--- config.mk ---
export PLATFORM = asap7
export DESIGN_NAME = clkdiv_multi_flat
export DESIGN_NICKNAME = d
export VERILOG_FILES = /design/src/rtl/clkdiv_pkg.sv /design/src/rtl/clkdiv_multi_if.sv /design/src/rtl/clkdiv_chan.sv /design/src/rtl/clkdiv_multi.sv /design/src/flat_wrapper.sv
export SDC_FILE = /design/constraint.sdc
export NUM_CORES = 1
export LEC_CHECK = 0
export BUFFER_PORTS_ARGS = -buffer_cell BUFx4_ASAP7_75t_R
export CAP_MARGIN = 0
export CORE_UTILIZATION = 55
export CORNER = BC
export DETAILED_ROUTE_END_ITERATION = 7
export HOLD_SLACK_MARGIN = 3.0
export PLACE_DENSITY = 0.84
export SYNTH_ARGS = -nofsm -noshare
export SYNTH_HDL_FRONTEND = slang
export SYNTH_HIERARCHICAL = 1
export SYNTH_MINIMUM_KEEP_SIZE = 0
export SYNTH_SLANG_ARGS = --single-unit
--- constraint.sdc ---
# times in ps, capacitances in fF
create_clock -name clk -period 390 [get_ports clk]
set_input_delay 97.5 -clock clk [delete_from_list [all_inputs] [get_ports clk]]
set_output_delay 97.5 -clock clk [all_outputs]
set_load 5 [all_outputs]
--- src/rtl/clkdiv_pkg.sv ---
// Shared types and constants for the multi-channel clock divider.
package clkdiv_pkg;

    // Widest divisor/counter width any instance may be built with.
    localparam int CW_MAX = 16;

    // Divisor storage type. Instances narrow it to their own CW bits.
    typedef logic [CW_MAX-1:0] div_t;

    // A divisor of zero has no meaning and is rejected at the config port.
    localparam div_t DIV_ILLEGAL = '0;

    // Width of a channel-select field. It is never zero, even for one channel.
    function automatic int ch_width(input int nch);
        return (nch > 1) ? $clog2(nch) : 1;
    endfunction

endpackage

--- src/rtl/clkdiv_multi_if.sv ---
// Config port of the divider.
// Handshake: a transfer happens on a rising clk edge where cfg_valid and
// cfg_ready are both high. The requester holds cfg_ch/cfg_div stable while
// cfg_valid is high and not yet accepted. cfg_ready may depend combinationally
// on cfg_ch. cfg_err is a registered one-cycle pulse that follows an accepted
// illegal request.
interface clkdiv_multi_if
    import clkdiv_pkg::*;
#(
    parameter int NCH = 2,
    parameter int CW  = 8
);
    localparam int CHW = ch_width(NCH);

    logic           cfg_valid;
    logic [CHW-1:0] cfg_ch;
    logic [CW-1:0]  cfg_div;
    logic           cfg_ready;
    logic           cfg_err;

    modport master (
        output cfg_valid, cfg_ch, cfg_div,
        input  cfg_ready, cfg_err
    );

    modport slave (
        input  cfg_valid, cfg_ch, cfg_div,
        output cfg_ready, cfg_err
    );
endinterface

--- src/rtl/clkdiv_chan.sv ---
// One divider channel: phase counter, active and shadow divisor, pending flag,
// and the registered divided clock and period-start tick.
module clkdiv_chan
    import clkdiv_pkg::*;
#(
    parameter int   CW          = 8,
    parameter div_t DEFAULT_DIV = div_t'(3)
) (
    input  logic          clk,
    input  logic          rst,
    input  logic          en_i,
    input  logic          ld_i,      // accepted legal config for this channel
    input  logic [CW-1:0] ld_div_i,
    output logic          clk_out_o,
    output logic          tick_o,
    output logic          pending_o
);
    localparam logic [CW-1:0] DEF_DIV = DEFAULT_DIV[CW-1:0];

    logic [CW-1:0] p_q, p_d;
    logic [CW-1:0] act_q, act_d;
    logic [CW-1:0] sh_q, sh_d;
    logic          pending_q, pending_d;
    logic          clk_out_q, clk_out_d;
    logic          tick_q, tick_d;

    logic          last;
    logic          apply;
    logic [CW-1:0] p_nxt;

    // Next-state: advance phase, swap in the shadow divisor at a period
    // boundary (or immediately while stopped), and form the output flops.
    always_comb begin
        last      = (p_q == act_q - CW'(1));
        p_nxt     = last ? '0 : p_q + CW'(1);
        // The shadow is applied when the period ends or the channel is idle.
        // The new divisor then shapes the period that starts on this edge.
        apply     = pending_q && (last || !en_i);
        act_d     = apply ? sh_q : act_q;
        pending_d = apply ? 1'b0 : pending_q;
        sh_d      = sh_q;
        p_d       = p_q;
        clk_out_d = 1'b0;
        tick_d    = 1'b0;

        if (en_i) begin
            p_d       = p_nxt;
            clk_out_d = (p_nxt < (act_d >> 1));
            tick_d    = (p_nxt == '0);
        end else begin
            // Re-arm so the first enabled edge wraps and starts a fresh period.
            p_d = act_d - CW'(1);
        end

        // A load only arrives while nothing is pending, so it never
        // collides with an apply on the same edge.
        if (ld_i) begin
            sh_d      = ld_div_i;
            pending_d = 1'b1;
        end
    end

    // Channel state registers with synchronous reset.
    always_ff @(posedge clk) begin
        if (rst) begin
            p_q       <= DEF_DIV - CW'(1);
            act_q     <= DEF_DIV;
            sh_q      <= '0;
            pending_q <= 1'b0;
            clk_out_q <= 1'b0;
            tick_q    <= 1'b0;
        end else begin
            p_q       <= p_d;
            act_q     <= act_d;
            sh_q      <= sh_d;
            pending_q <= pending_d;
            clk_out_q <= clk_out_d;
            tick_q    <= tick_d;
        end
    end

    assign clk_out_o = clk_out_q;
    assign tick_o    = tick_q;
    assign pending_o = pending_q;

endmodule

--- src/rtl/clkdiv_multi.sv ---
// Multi-channel runtime-programmable clock divider. Decodes the config port,
// drives cfg_ready/cfg_err and instantiates one clkdiv_chan per channel.
module clkdiv_multi
    import clkdiv_pkg::*;
#(
    parameter int   NCH         = 2,
    parameter int   CW          = 8,
    parameter div_t DEFAULT_DIV = div_t'(3)
) (
    input  logic               clk,
    input  logic               rst,
    input  logic [NCH-1:0]     en,
    clkdiv_multi_if.slave      cfg,
    output logic [NCH-1:0]     clk_out,
    output logic [NCH-1:0]     tick,
    output logic [NCH-1:0]     pending
);
    localparam int CHW = ch_width(NCH);

    logic [NCH-1:0] ld;
    logic           ch_legal;
    logic           div_legal;
    logic           ready;
    logic           cfg_err_q, cfg_err_d;

    // Channel decode and ready mux. An out-of-range channel matches no
    // channel, so it sees ready=1 and is flagged illegal.
    always_comb begin
        ch_legal = 1'b0;
        ready    = 1'b1;
        for (int c = 0; c < NCH; c++) begin
            if (cfg.cfg_ch == CHW'(c)) begin
                ch_legal = 1'b1;
                ready    = !pending[c];
            end
        end
        div_legal = (cfg.cfg_div != DIV_ILLEGAL[CW-1:0]);
        cfg_err_d = cfg.cfg_valid && ready && !(ch_legal && div_legal);
    end

    // Error pulse register: high for exactly the cycle after an illegal transfer.
    always_ff @(posedge clk) begin
        if (rst) begin
            cfg_err_q <= 1'b0;
        end else begin
            cfg_err_q <= cfg_err_d;
        end
    end

    assign cfg.cfg_ready = ready;
    assign cfg.cfg_err   = cfg_err_q;

    for (genvar c = 0; c < NCH; c++) begin : g_chan
        assign ld[c] = cfg.cfg_valid && div_legal && !pending[c] &&
                       (cfg.cfg_ch == CHW'(c));

        clkdiv_chan #(
            .CW          (CW),
            .DEFAULT_DIV (DEFAULT_DIV)
        ) u_chan (
            .clk       (clk),
            .rst       (rst),
            .en_i      (en[c]),
            .ld_i      (ld[c]),
            .ld_div_i  (cfg.cfg_div),
            .clk_out_o (clk_out[c]),
            .tick_o    (tick[c]),
            .pending_o (pending[c])
        );
    end

endmodule

--- src/flat_wrapper.sv ---
// flat-port wrapper written by rule: the top's interface ports become plain ports
module clkdiv_multi_flat import clkdiv_pkg::*;
#(
    parameter int   NCH         = 2,
    parameter int   CW          = 8,
    parameter div_t DEFAULT_DIV = div_t'(3)
)
  (clk, rst, en, clk_out, tick, pending, cfg_cfg_valid, cfg_cfg_ch, cfg_cfg_div, cfg_cfg_ready, cfg_cfg_err);
  clkdiv_multi_if #(.NCH(NCH), .CW(CW)) cfg_i ();
  input  logic clk;
  input  logic rst;
  input  logic [NCH-1:0] en;
  output logic [NCH-1:0] clk_out;
  output logic [NCH-1:0] tick;
  output logic [NCH-1:0] pending;
  input wire logic [$bits(cfg_i.cfg_valid)-1:0] cfg_cfg_valid;
  input wire logic [$bits(cfg_i.cfg_ch)-1:0] cfg_cfg_ch;
  input wire logic [$bits(cfg_i.cfg_div)-1:0] cfg_cfg_div;
  output wire logic [$bits(cfg_i.cfg_ready)-1:0] cfg_cfg_ready;
  output wire logic [$bits(cfg_i.cfg_err)-1:0] cfg_cfg_err;
  assign cfg_i.cfg_valid = cfg_cfg_valid;
  assign cfg_i.cfg_ch = cfg_cfg_ch;
  assign cfg_i.cfg_div = cfg_cfg_div;
  assign cfg_cfg_ready = cfg_i.cfg_ready;
  assign cfg_cfg_err = cfg_i.cfg_err;
  clkdiv_multi #(.NCH(NCH), .CW(CW), .DEFAULT_DIV(DEFAULT_DIV)) u_core (.clk(clk), .rst(rst), .en(en), .cfg(cfg_i), .clk_out(clk_out), .tick(tick), .pending(pending));
endmodule
# Word-level counts from Yosys, hierarchy flattened

Index checks and enable logic that the tools add are counted.

Register bits after elaboration: 55
Output and inout bits: 8
Logic and storage cells: 60

Mux-type cells: 11
Reductions and logical operators: 23
Add/sub/neg operators: 6
Equality and inequality tests: 2
Bitwise logic cells: 3
Magnitude comparators: 2

Operator list:

| operator                                                           | count |
|---|---|
| 8-bit two-way mux                                                  | 6 |
| 8-bit by 1-bit subtractor with 8-bit output, second input constant | 4 |
| 8-bit by 1-bit adder with 8-bit output, second input constant      | 2 |
| 8-bit equality test                                                | 2 |
| 8-bit logical NOT                                                  | 2 |
| 8-bit by 7-bit less-than comparator with 1-bit output              | 2 |
| 1-bit logical AND                                                  | 9 |
| 8-bit nonzero test                                                 | 1 |
| 1-bit logical NOT                                                  | 5 |
| 1-bit two-way mux                                                  | 5 |
| 2-bit nonzero test                                                 | 2 |
| 2-bit OR reduction                                                 | 2 |
| 1-bit NOT                                                          | 3 |
| 1-bit logical OR                                                   | 2 |

# Logic depth before layout (Yosys ltp)

Gate-level depths: netlist (run 1).

Word-level depth: 7
Depth in mapped cells: 12
Depth with buffers taken out: 9

# Hierarchy

Netlist (run 1), hierarchy kept.

By module, submodules not included:

| module       | area an instance (um^2) | cells each | times used | seq. area each (um^2) |
|---|---|---|---|---|
| clkdiv_chan  | 32.440                  | 240        | 2          | 7.873 |
| clkdiv_multi | 1.429                   | 15         | 1          | 0.292 |

# Least setup slack after synthesis (run 1)

No wires, ideal clock.

Path kind: flip-flop to flip-flop
From: register u_core.g_chan[0].u_chan.act_q[0]
To: register u_core.g_chan[0].u_chan.p_q[7]
Data arrival time: 280.8 ps
Setup time: 15.3 ps
Setup slack: 93.8 ps
Stages on the path, launching flop included: 11
Cells stage by stage: DFFHQNx1 AND4x2 NAND3x1 AOI22x1 AND3x1 BUFx6f AO211x2 OA31x2 AND5x1 XOR2x1 AO32x2

Longest elaborated chain between the ends: 7

RTL lines:

| what                                        | line              | RTL |
|---|---|---|
| from (decl)                                 | clkdiv_chan.sv:21 | `logic [CW-1:0] act_q, act_d;` |
| from (signal assigned)                      | clkdiv_chan.sv:74 | `act_q <= act_d;` |
| 8-bit by 1-bit subtractor with 8-bit output | clkdiv_chan.sv:34 | `last = (p_q == act_q - CW'(1));` |
| 8-bit equality test                         | clkdiv_chan.sv:34 |  |
| 1-bit logical OR                            | clkdiv_chan.sv:38 | `apply = pending_q && (last \|\| !en_i);` |
| 1-bit logical AND                           | clkdiv_chan.sv:38 |  |
| 8-bit two-way mux                           | clkdiv_chan.sv:39 | `act_d = apply ? sh_q : act_q;` |
| 8-bit by 1-bit subtractor with 8-bit output | clkdiv_chan.sv:52 | `p_d = act_d - CW'(1);` |
| 8-bit two-way mux (*)                       | clkdiv_chan.sv:46 | `if (en_i) begin` |
| to (signal assigned)                        | clkdiv_chan.sv:66 | `p_q <= DEF_DIV - CW'(1);` |
| to (signal assigned)                        | clkdiv_chan.sv:73 | `p_q <= p_d;` |
| to (decl)                                   | clkdiv_chan.sv:20 | `logic [CW-1:0] p_q, p_d;` |

Mark *: on every way between the ends. The rest lies on a longest branch, timed or not.
A chain may end at the register's enable or synchronous reset.

# Final worst setup path (run 1)

From: register u_core.g_chan[0].u_chan.act_q[1]
To: register u_core.g_chan[0].u_chan.p_q[7]

Same word-level chain as after synthesis.

==> run metrics, run 1 <==
Final Skew 3.29 ps; Pleak 46.0 nW; sequential share of the synthesized area 24.2%; Synth top cells by count DFFHQNx1 (55), AND2x2 (48), NAND2x1 (37); Max Transition Viols Final 0; mapped cell area 66.3 µm²; syn nets 509; DIE AREA roughly 170 µm²; Routed WL 1.26 mm; die height 13.0 µm; Layout Nets just over 500; Peak VDD IR about 5700 µV; final cycle utilization of the critical path 84.5%; placed cell count 574; Iter 0 DRT Violations 70; GPL Wtd Cong 0.567; cell taking the most area after synthesis DFFHQNx1; Hold Path Stages 2; Fmax slightly above 3000 MHz; Avg Cell Area, Syn 0.134 µm²; hold buffer count at cts 0; worst hold path class reg -> reg; Routed M2 length 476 µm; # DRC 0; most common cell in the netlist DFFHQNx1; total gr overflow 0; Reg area 16.0 µm²; fill count between 500 and 600; DR WL/cell ~2.2 µm; Crit path arrival time 368 ps; Warnings, synthesis 35; number of setup buffers added after CTS 0; Max clock buf depth 2; DPL Wire Length around 970 µm; Skew-Pair Late Insertion Delay 46 ps; post-CTS resize count 0; post-synth top area share between 20% and 30%; Initial Util 56.3%; Critical Path Start Type flop; share of layout cells above drive strength 1 a little under half; slew margin rel. between 70% and 80%; Ant. Diodes 0; root buffer cell BUFx4; DIE WIDTH 13.0 µm; Tot Pwr 1.15 mW; port bufs 21; Critical Path RT 428 ps; register bit total from synthesis 55; global-route wire length before repair 2.03 mm; H-tree depth 2; IO Pins 22; reg2reg setup slack 60 ps; Num CTS Buffers 5; M4 routed WL 143 µm; vias in the first global route 4172; Final setup viols 0; drt pass-1 iters 4; min Tclk post-route between 300 and 400 ps; via/cell ratio approximately 7.9; clk slew on worst S/H paths 23 ps; status finished clean; final std cells w/o fill around 580; Post-DRT Antenna Nets 0; RSZ-0062 raised after global routing false; core box area 118 µm²; Final TNS setup 0 ps; max-cap viol count 0; via count 4576; CTS tree built; GRT Resource Usage Total 9.27%; routed wl M3 about 620 µm; Worst-Margin Slew 92.5 ps; R2R cell count 9; final hold vios 0; Async SR Flop Fraction 0%; power density over the cells roughly 16000 mW/mm²; Core Rows 40; Synth area leaders DFFHQNx1 (24%), OA31x2 (7.3%), AND2x2 (6.3%); post-layout util 59.7%; area grow syn2layout 6.07%; largest fanout on the critical path 10; area of the multi-input gates 46.8 µm²; largest net degree at the start of global routing 18; cells after synthesis 495; Setup CP Type reg -> reg; Netlist cell types 39; Primary FF master, synth DFFHQNx1; TritonCTS Sinks 55; Crit. End Element flop
[cell families after synthesis]
group                     count (synthesis)  synth area share, %
AOI/OAI and AO/OA                       177                 37.5
xor gates and xnor gates                 38                 9.41
buffers and inverters                    55                 5.30
DFF                                      55                 24.2
and+or+nand+nor                         170                 23.6
[power by group]
| part | switching, mW | leakage (nW) | internal [mW] |
|---|---|---|---|
| Sequential | 0.0444 | 8.78 | 0.265 |
| Combinational | 0.346 | 35.7 | 0.306 |
| Clock | 0.0745 | 1.52 | 0.116 |
[stage by stage]
step / setup WS, ps / cell area [µm²] / hold WS, ps
after floorplan: 93.8 / 66.3 / 55.3
after global placement: 69.4 / 68.7 / 56.2
after detailed placement: 61.8 / 68.7 / 56.8
after CTS: 64.2 / 70.3 / 57.3
after global routing: 52.0 / 70.3 / 59.0
final: 60.4 / 70.3 / 57.2
[layout make-up]
cell class / count / share of cell area, %
repair buffers: 21 / 3.05
inverters: 33 / 2.05
flip-flops and latches: 55 / 22.8
multi-input cells: 385 / 66.5
clock buffers: 8 / 2.30
well taps: 80 / 3.32
[cell usage in the layout (no fill, tap or decap), drive strengths merged, types with 11 or more instances in the layout]
cell type	n
AO21	20
OA31	22
INV	33
AND2	48
OA21	27
NAND2	37
AOI21	12
AO22	16
XOR2	18
OA211	30
DFFHQN	55
AND3	14
BUF	29
XNOR2	20
OR3	18
NOR2	25
OR2	11
[critical path, cell delays in order, from the launching register on]
cell      delay [ps]
DFFHQNx1          59
AND4x2            40
NAND3x1           17
AOI22x1           19
AND3x1            44
AO211x2           41
OA31x2            28
AND5x1            34
XOR2x1            17
AO32x2            21
[registers in the layout, summed over array words and instances, names as in the netlist]
| name | cells |
|---|---|
| u_core/cfg.cfg_err | 1 |
| u_core/g_chan.u_chan/act_q | 16 |
| u_core/g_chan.u_chan/clk_out_o | 2 |
| u_core/g_chan.u_chan/p_q | 16 |
| u_core/g_chan.u_chan/pending_o | 2 |
| u_core/g_chan.u_chan/sh_q | 16 |
| u_core/g_chan.u_chan/tick_o | 2 |
[per-layer routing]
metal / part of all wire, % / track usage, % / vias to the layer above
M5: 0.96 / 1.36 / 0
M4: 11 / 2.13 / 11
M1: - / - / 1791
M2: 38 / 22.4 / 2504
M6: 0 / 0 / 0
M3: 50 / 19.0 / 270
M7: 0 / 0 / -
[worst paths after layout]
| kind | to | from |
|---|---|---|
| max reg2reg | u_core/g_chan[0].u_chan/p_q[7]$_SDFF_PP0_ | u_core/g_chan[0].u_chan/act_q[1]$_SDFF_PP1_ |
| min | u_core/g_chan[0].u_chan/sh_q[6]$_SDFFE_PP0P_ | u_core/g_chan[0].u_chan/sh_q[6]$_SDFFE_PP0P_ |
| min reg2reg | u_core/g_chan[0].u_chan/sh_q[6]$_SDFFE_PP0P_ | u_core/g_chan[0].u_chan/sh_q[6]$_SDFFE_PP0P_ |
| max | u_core/g_chan[0].u_chan/p_q[7]$_SDFF_PP0_ | u_core/g_chan[0].u_chan/act_q[1]$_SDFF_PP1_ |
No activity file was read; power rests on OpenSTA's default activity.
==> run 2: changes to the inputs <==
Clock period 390 ps to 340 ps, I/O delays scaled along.
==> run metrics, run 2 (synthesized netlist as in run 1, its figures left out) <==
status finished clean; Routed WL ~1.3 mm; drt pass-1 iters 4; fill count 589; worst hold path class in -> reg; placed cell count 579; DR WL/cell between 2 and 2.5 µm; most frequent cells in the layout DFFHQNx1 (55), AND2x2 (48), NAND2x1 (37); number of setup buffers added after CTS 0; RSZ-0062 raised after global routing false; routed wl M3 roughly 640 µm; Tot Pwr 1.25 mW; vias in the first global route 4262; Crit. End Element flop; Pleak between 40 and 50 nW; final std cells w/o fill 587; post-CTS resize count 0; Final TNS setup 0 ps; Critical Path RT roughly 380 ps; biggest regs u_core/g_chan.u_chan/act_q: 16 flops, u_core/g_chan.u_chan/p_q: 16 flops, u_core/g_chan.u_chan/sh_q: 16 flops; worst flop-to-flop path endpoint u_core/g_chan[0].u_chan/p_q[7]$_SDFF_PP0_; min Tclk post-route 313 ps; max-cap viol count 0; slew margin rel. 71.1%; Final Skew 3.87 ps; R2R cell count 9; power density over the cells 17900 mW/mm²; final cycle utilization of the critical path 92.2%; DIE AREA 168 µm²; final hold vios 0; IO Pins 22; worst r2r src u_core/g_chan[0].u_chan/act_q[1]$_SDFF_PP1_; Max clock buf depth 2; H-tree depth 2; Core Rows 40; Fmax 3190 MHz; die height 13.0 µm; TritonCTS Sinks 55; Iter 0 DRT Violations 109; DPL Wire Length 1.02 mm; via count between 4000 and 5000; GPL Wtd Cong 0.585; largest net degree at the start of global routing 19; GRT Resource Usage Total 9.25%; Worst-Margin Slew 92.3 ps; # DRC 0; crit path from u_core/g_chan[0].u_chan/act_q[1]$_SDFF_PP1_; Critical Path Start Type flop; global-route wire length before repair roughly 2 mm; Skew-Pair Late Insertion Delay ~46 ps; Initial Util roughly 56%; DIE WIDTH between 10 and 15 µm; Setup CP Type reg -> reg; area grow syn2layout 5.50%; worst setup path end u_core/g_chan[0].u_chan/p_q[7]$_SDFF_PP0_; Peak VDD IR between 6000 and 7000 µV; worst setup slack after layout 26.6 ps; Max Transition Viols Final 0; Crit path arrival time 352 ps; placed instance area 69.2 µm²; Post-DRT Antenna Nets 0; Num CTS Buffers 5; root buffer cell BUFx4; via/cell ratio around 8; port bufs 21; Layout Nets 520; reg2reg setup slack ~27 ps; CTS tree built; Post-Layout Inst Area 70.0 µm²; Final setup viols 0; clk slew on worst S/H paths 25 ps; Setup WS pre-CTS 28.2 ps; largest fanout on the critical path 8; core box area 118 µm²; Routed M2 length around 500 µm; post-layout util 59.4%; hold buffer count at cts 0; WHS 53.7 ps; most common cell after layout, fill and taps aside DFFHQNx1; share of layout cells above drive strength 1 46.4%; Ant. Diodes 0; total gr overflow 0; M4 routed WL 131 µm
## run 2: cell types whose count changed in the layout (fill, tap and decap cells not counted), sizes merged
cell	change
INV	+3
BUF	+2
## run 2: layout make-up
cell class	count	area, µm²	area share (%)
clock buffers	5	0.510	0.729
clock inverters	3	0.292	0.417
inverters	33	1.44	2.06
multi-input cells	385	46.8	66.8
flip-flops and latches	55	16.0	22.9
well taps	80	2.33	3.33
repair buffers	26	2.58	3.69
## run 2: worst min-delay path by stage
| stage | cells past startpoint | startpoint | end | slack [ps] |
|---|---|---|---|---|
| after floorplan | 2 | u_core/g_chan[0].u_chan/sh_q[2]$_SDFFE_PP0P_ | u_core/g_chan[0].u_chan/sh_q[2]$_SDFFE_PP0P_ | 55 |
| after global placement | 2 | u_core/g_chan[0].u_chan/sh_q[2]$_SDFFE_PP0P_ | u_core/g_chan[0].u_chan/sh_q[2]$_SDFFE_PP0P_ | 56 |
| after detailed placement | 2 | u_core/g_chan[0].u_chan/sh_q[2]$_SDFFE_PP0P_ | u_core/g_chan[0].u_chan/sh_q[2]$_SDFFE_PP0P_ | 57 |
| after CTS | 2 | cfg_cfg_valid | u_core/cfg.cfg_err$_SDFF_PP0_ | 53 |
| after global routing | 2 | cfg_cfg_valid | u_core/cfg.cfg_err$_SDFF_PP0_ | 51 |
| final | 2 | cfg_cfg_valid | u_core/cfg.cfg_err$_SDFF_PP0_ | 54 |
## run 2: worst max-delay path, cell delays in order, from the launching register on
cell and delay, ps:
DFFHQNx1 59, AND4x2 40, NAND2x1 16, AO22x2 32, OR3x2 32, OAI21x1 15, AO21x1 34, AND5x1 37
XOR2x1 17, AO32x2 22
## run 2: power breakdown
part / switching (mW) / internal, mW / total (mW)
Combinational: 0.401 / 0.360 / 0.762
Clock: 0.0879 / 0.0429 / 0.131
Sequential: 0.0526 / 0.304 / 0.356
## run 2: routing by layer
layer / track usage, % / up-vias / part of all wire, %
M7: 0 / - / 0
M6: 0 / 0 / 0
M5: 1.71 / 0 / 1.2
M4: 1.70 / 18 / 10
M3: 19.4 / 313 / 50
M2: 21.9 / 2565 / 38
M1: - / 1802 / -
==> run 3: changes to the inputs <==
Settings changed: CORE_UTILIZATION 55 to 35, PLACE_DENSITY 0.84 to 0.62, RECOVER_POWER from default to 25.
==> run metrics, run 3 (synthesized netlist as in run 1, its figures left out) <==
worst r2r src u_core/g_chan[0].u_chan/act_q[1]$_SDFF_PP1_; Fmax 3140 MHz; DIE AREA ~250 µm²; CTS tree built; hold path start cfg_cfg_valid; Hold Path End u_core/cfg.cfg_err$_SDFF_PP0_; max-cap viol count 0; min Tclk post-route around 320 ps; CP Cell Sequence AND4x1, NAND2x1, AO22x2, OR3x2, OAI21x1, AO21x1, AND5x1, XOR2x1, AO32x2; post-CTS resize count 0; area grow syn2layout 7.06%; hold buffer count at cts 0; Core Rows 50; # DRC 0; most frequent cells in the layout DFFHQNx1 (55), AND2x2 (48), NAND2x1 (37); worst flop-to-flop path endpoint u_core/g_chan[0].u_chan/p_q[7]$_SDFF_PP0_; Final TNS setup 0 ps; Layout Nets 525; Setup WS pre-CTS 27.1 ps; root buffer cell BUFx4; Max Transition Viols Final 0; Largest delay share family, worst path simple AND/OR/NAND/NOR gates; Post-DRT Antenna Nets 0; DR WL/cell 2.20 µm; Worst-Margin Slew 92.4 ps; via/cell ratio around 7.6; M3 Resource Use GR a little over an eighth; power density over the cells ~18000 mW/mm²; Iter 0 DRT Violations 108; reg2reg setup slack 21 ps; GR Util M4 1.68%; area of the multi-input gates 46.7 µm²; Crit. End Element flop; vias in the first global route 4332; share of layout cells above drive strength 1 between 40% and 50%; Num CTS Buffers 5; DIE WIDTH 15.8 µm; post-layout util 38.3%; Hold Path Stages 2; GR Util M2 15.8%; Final Skew 4.33 ps; total gr overflow 0; drt pass-1 iters 4; Max clock buf depth 2; port bufs 21; clk slew on worst S/H paths 23 ps; Critical Path RT 379 ps; Reg area 16.0 µm²; worst path bufs/invs 0; Critical Path Start Type flop; max incr delay on CP 59 ps; Setup CP Type reg -> reg; Routed WL 1.35 mm; via count ~4600; Pleak 46.0 nW; IO Pins 22; die height 15.8 µm; largest fanout on the critical path 8; H-tree depth 2; Initial Util 35.8%; final cycle utilization of the critical path 93.7%; RSZ-0062 raised after global routing false; GPL Wtd Cong 0.545; Final setup viols 0; status finished clean; TritonCTS Sinks 55; DPL Wire Length 1.08 mm; global-route wire length before repair 2.17 mm; Skew-Pair Late Insertion Delay approximately 46 ps; Top Usage Layer GRT M2; Peak VDD IR 3730 µV; number of setup buffers added after CTS 0; fill count 859; most common cell after layout, fill and taps aside DFFHQNx1; core box area 185 µm²; Crit path arrival time 357 ps; final hold vios 0; worst hold path class in -> reg; slowest stage cell, crit path DFFHQNx1; slew margin rel. 71.1%; worst setup slack after layout between 20 and 25 ps; biggest regs u_core/g_chan.u_chan/act_q: 16 flops, u_core/g_chan.u_chan/p_q: 16 flops, u_core/g_chan.u_chan/sh_q: 16 flops; R2R cell count 9; Ant. Diodes 0; largest net degree at the start of global routing 17; GRT Resource Usage Total 6.69%
==> run 3: cell types whose count changed in the layout (fill, tap and decap cells not counted) <==
cell    delta
OR3x2      -1
AND4x1     +2
BUFx12     +1
INVx5      -1
OR3x1      +1
AND4x2     -2
BUFx2      +4
INVx3      -1
BUFx3      +3
INVx6      -1
==> run 3: worst max-delay path by stage <==
stage / start / cells past startpoint / slack [ps] / end
finish: u_core/g_chan[0].u_chan/act_q[1]$_SDFF_PP1_ / 9 / 21 / u_core/g_chan[0].u_chan/p_q[7]$_SDFF_PP0_
floorplan: u_core/g_chan[0].u_chan/act_q[0]$_SDFF_PP1_ / 10 / 44 / u_core/g_chan[0].u_chan/p_q[7]$_SDFF_PP0_
detailed placement: u_core/g_chan[0].u_chan/act_q[1]$_SDFF_PP1_ / 9 / 27 / u_core/g_chan[0].u_chan/p_q[7]$_SDFF_PP0_
CTS: u_core/g_chan[0].u_chan/act_q[1]$_SDFF_PP1_ / 9 / 31 / u_core/g_chan[0].u_chan/p_q[7]$_SDFF_PP0_
global placement: u_core/g_chan[1].u_chan/act_q[4]$_SDFF_PP0_ / 9 / 30 / u_core/g_chan[1].u_chan/p_q[7]$_SDFF_PP0_
global route: u_core/g_chan[0].u_chan/act_q[1]$_SDFF_PP1_ / 9 / 16 / u_core/g_chan[0].u_chan/p_q[7]$_SDFF_PP0_
==> run 3: final cells by class <==
| type | instances | area share [%] |
|---|---|---|
| clock buffer | 8 | 1.25 |
| timing repair buffer | 31 | 4.21 |
| inverter | 33 | 2.03 |
| tap | 100 | 4.11 |
| multi-input combinational | 385 | 65.8 |
| sequential | 55 | 22.6 |
==> run 3: per-layer routing <==
layer / up-vias / share of wire, % / wire (µm)
M6: 0 / 0 / 0
M5: 0 / 1.2 / 16
M4: 10 / 7.3 / 99
M3: 199 / 49 / 662
M7: - / 0 / 0
M1: 1813 / - / -
M2: 2607 / 42 / 570
==> run 3: power breakdown <==
group | switching, mW | internal [mW]
clock network | 0.0815 | 0.0630
registers | 0.0482 | 0.304
logic | 0.405 | 0.361
==> run 3: stage by stage <==
stage / power [mW] / instances / hold slack (ps) / area, µm²
after floorplan: 1.07 / 495 / 55.3 / 66.3
after global placement: 1.12 / 604 / 56.4 / 70.2
after detailed placement: 1.13 / 604 / 56.8 / 70.2
after CTS: 1.27 / 612 / 53.5 / 71.1
after global routing: 1.30 / 612 / 52.4 / 71.0
final: 1.26 / 612 / 54.8 / 71.0
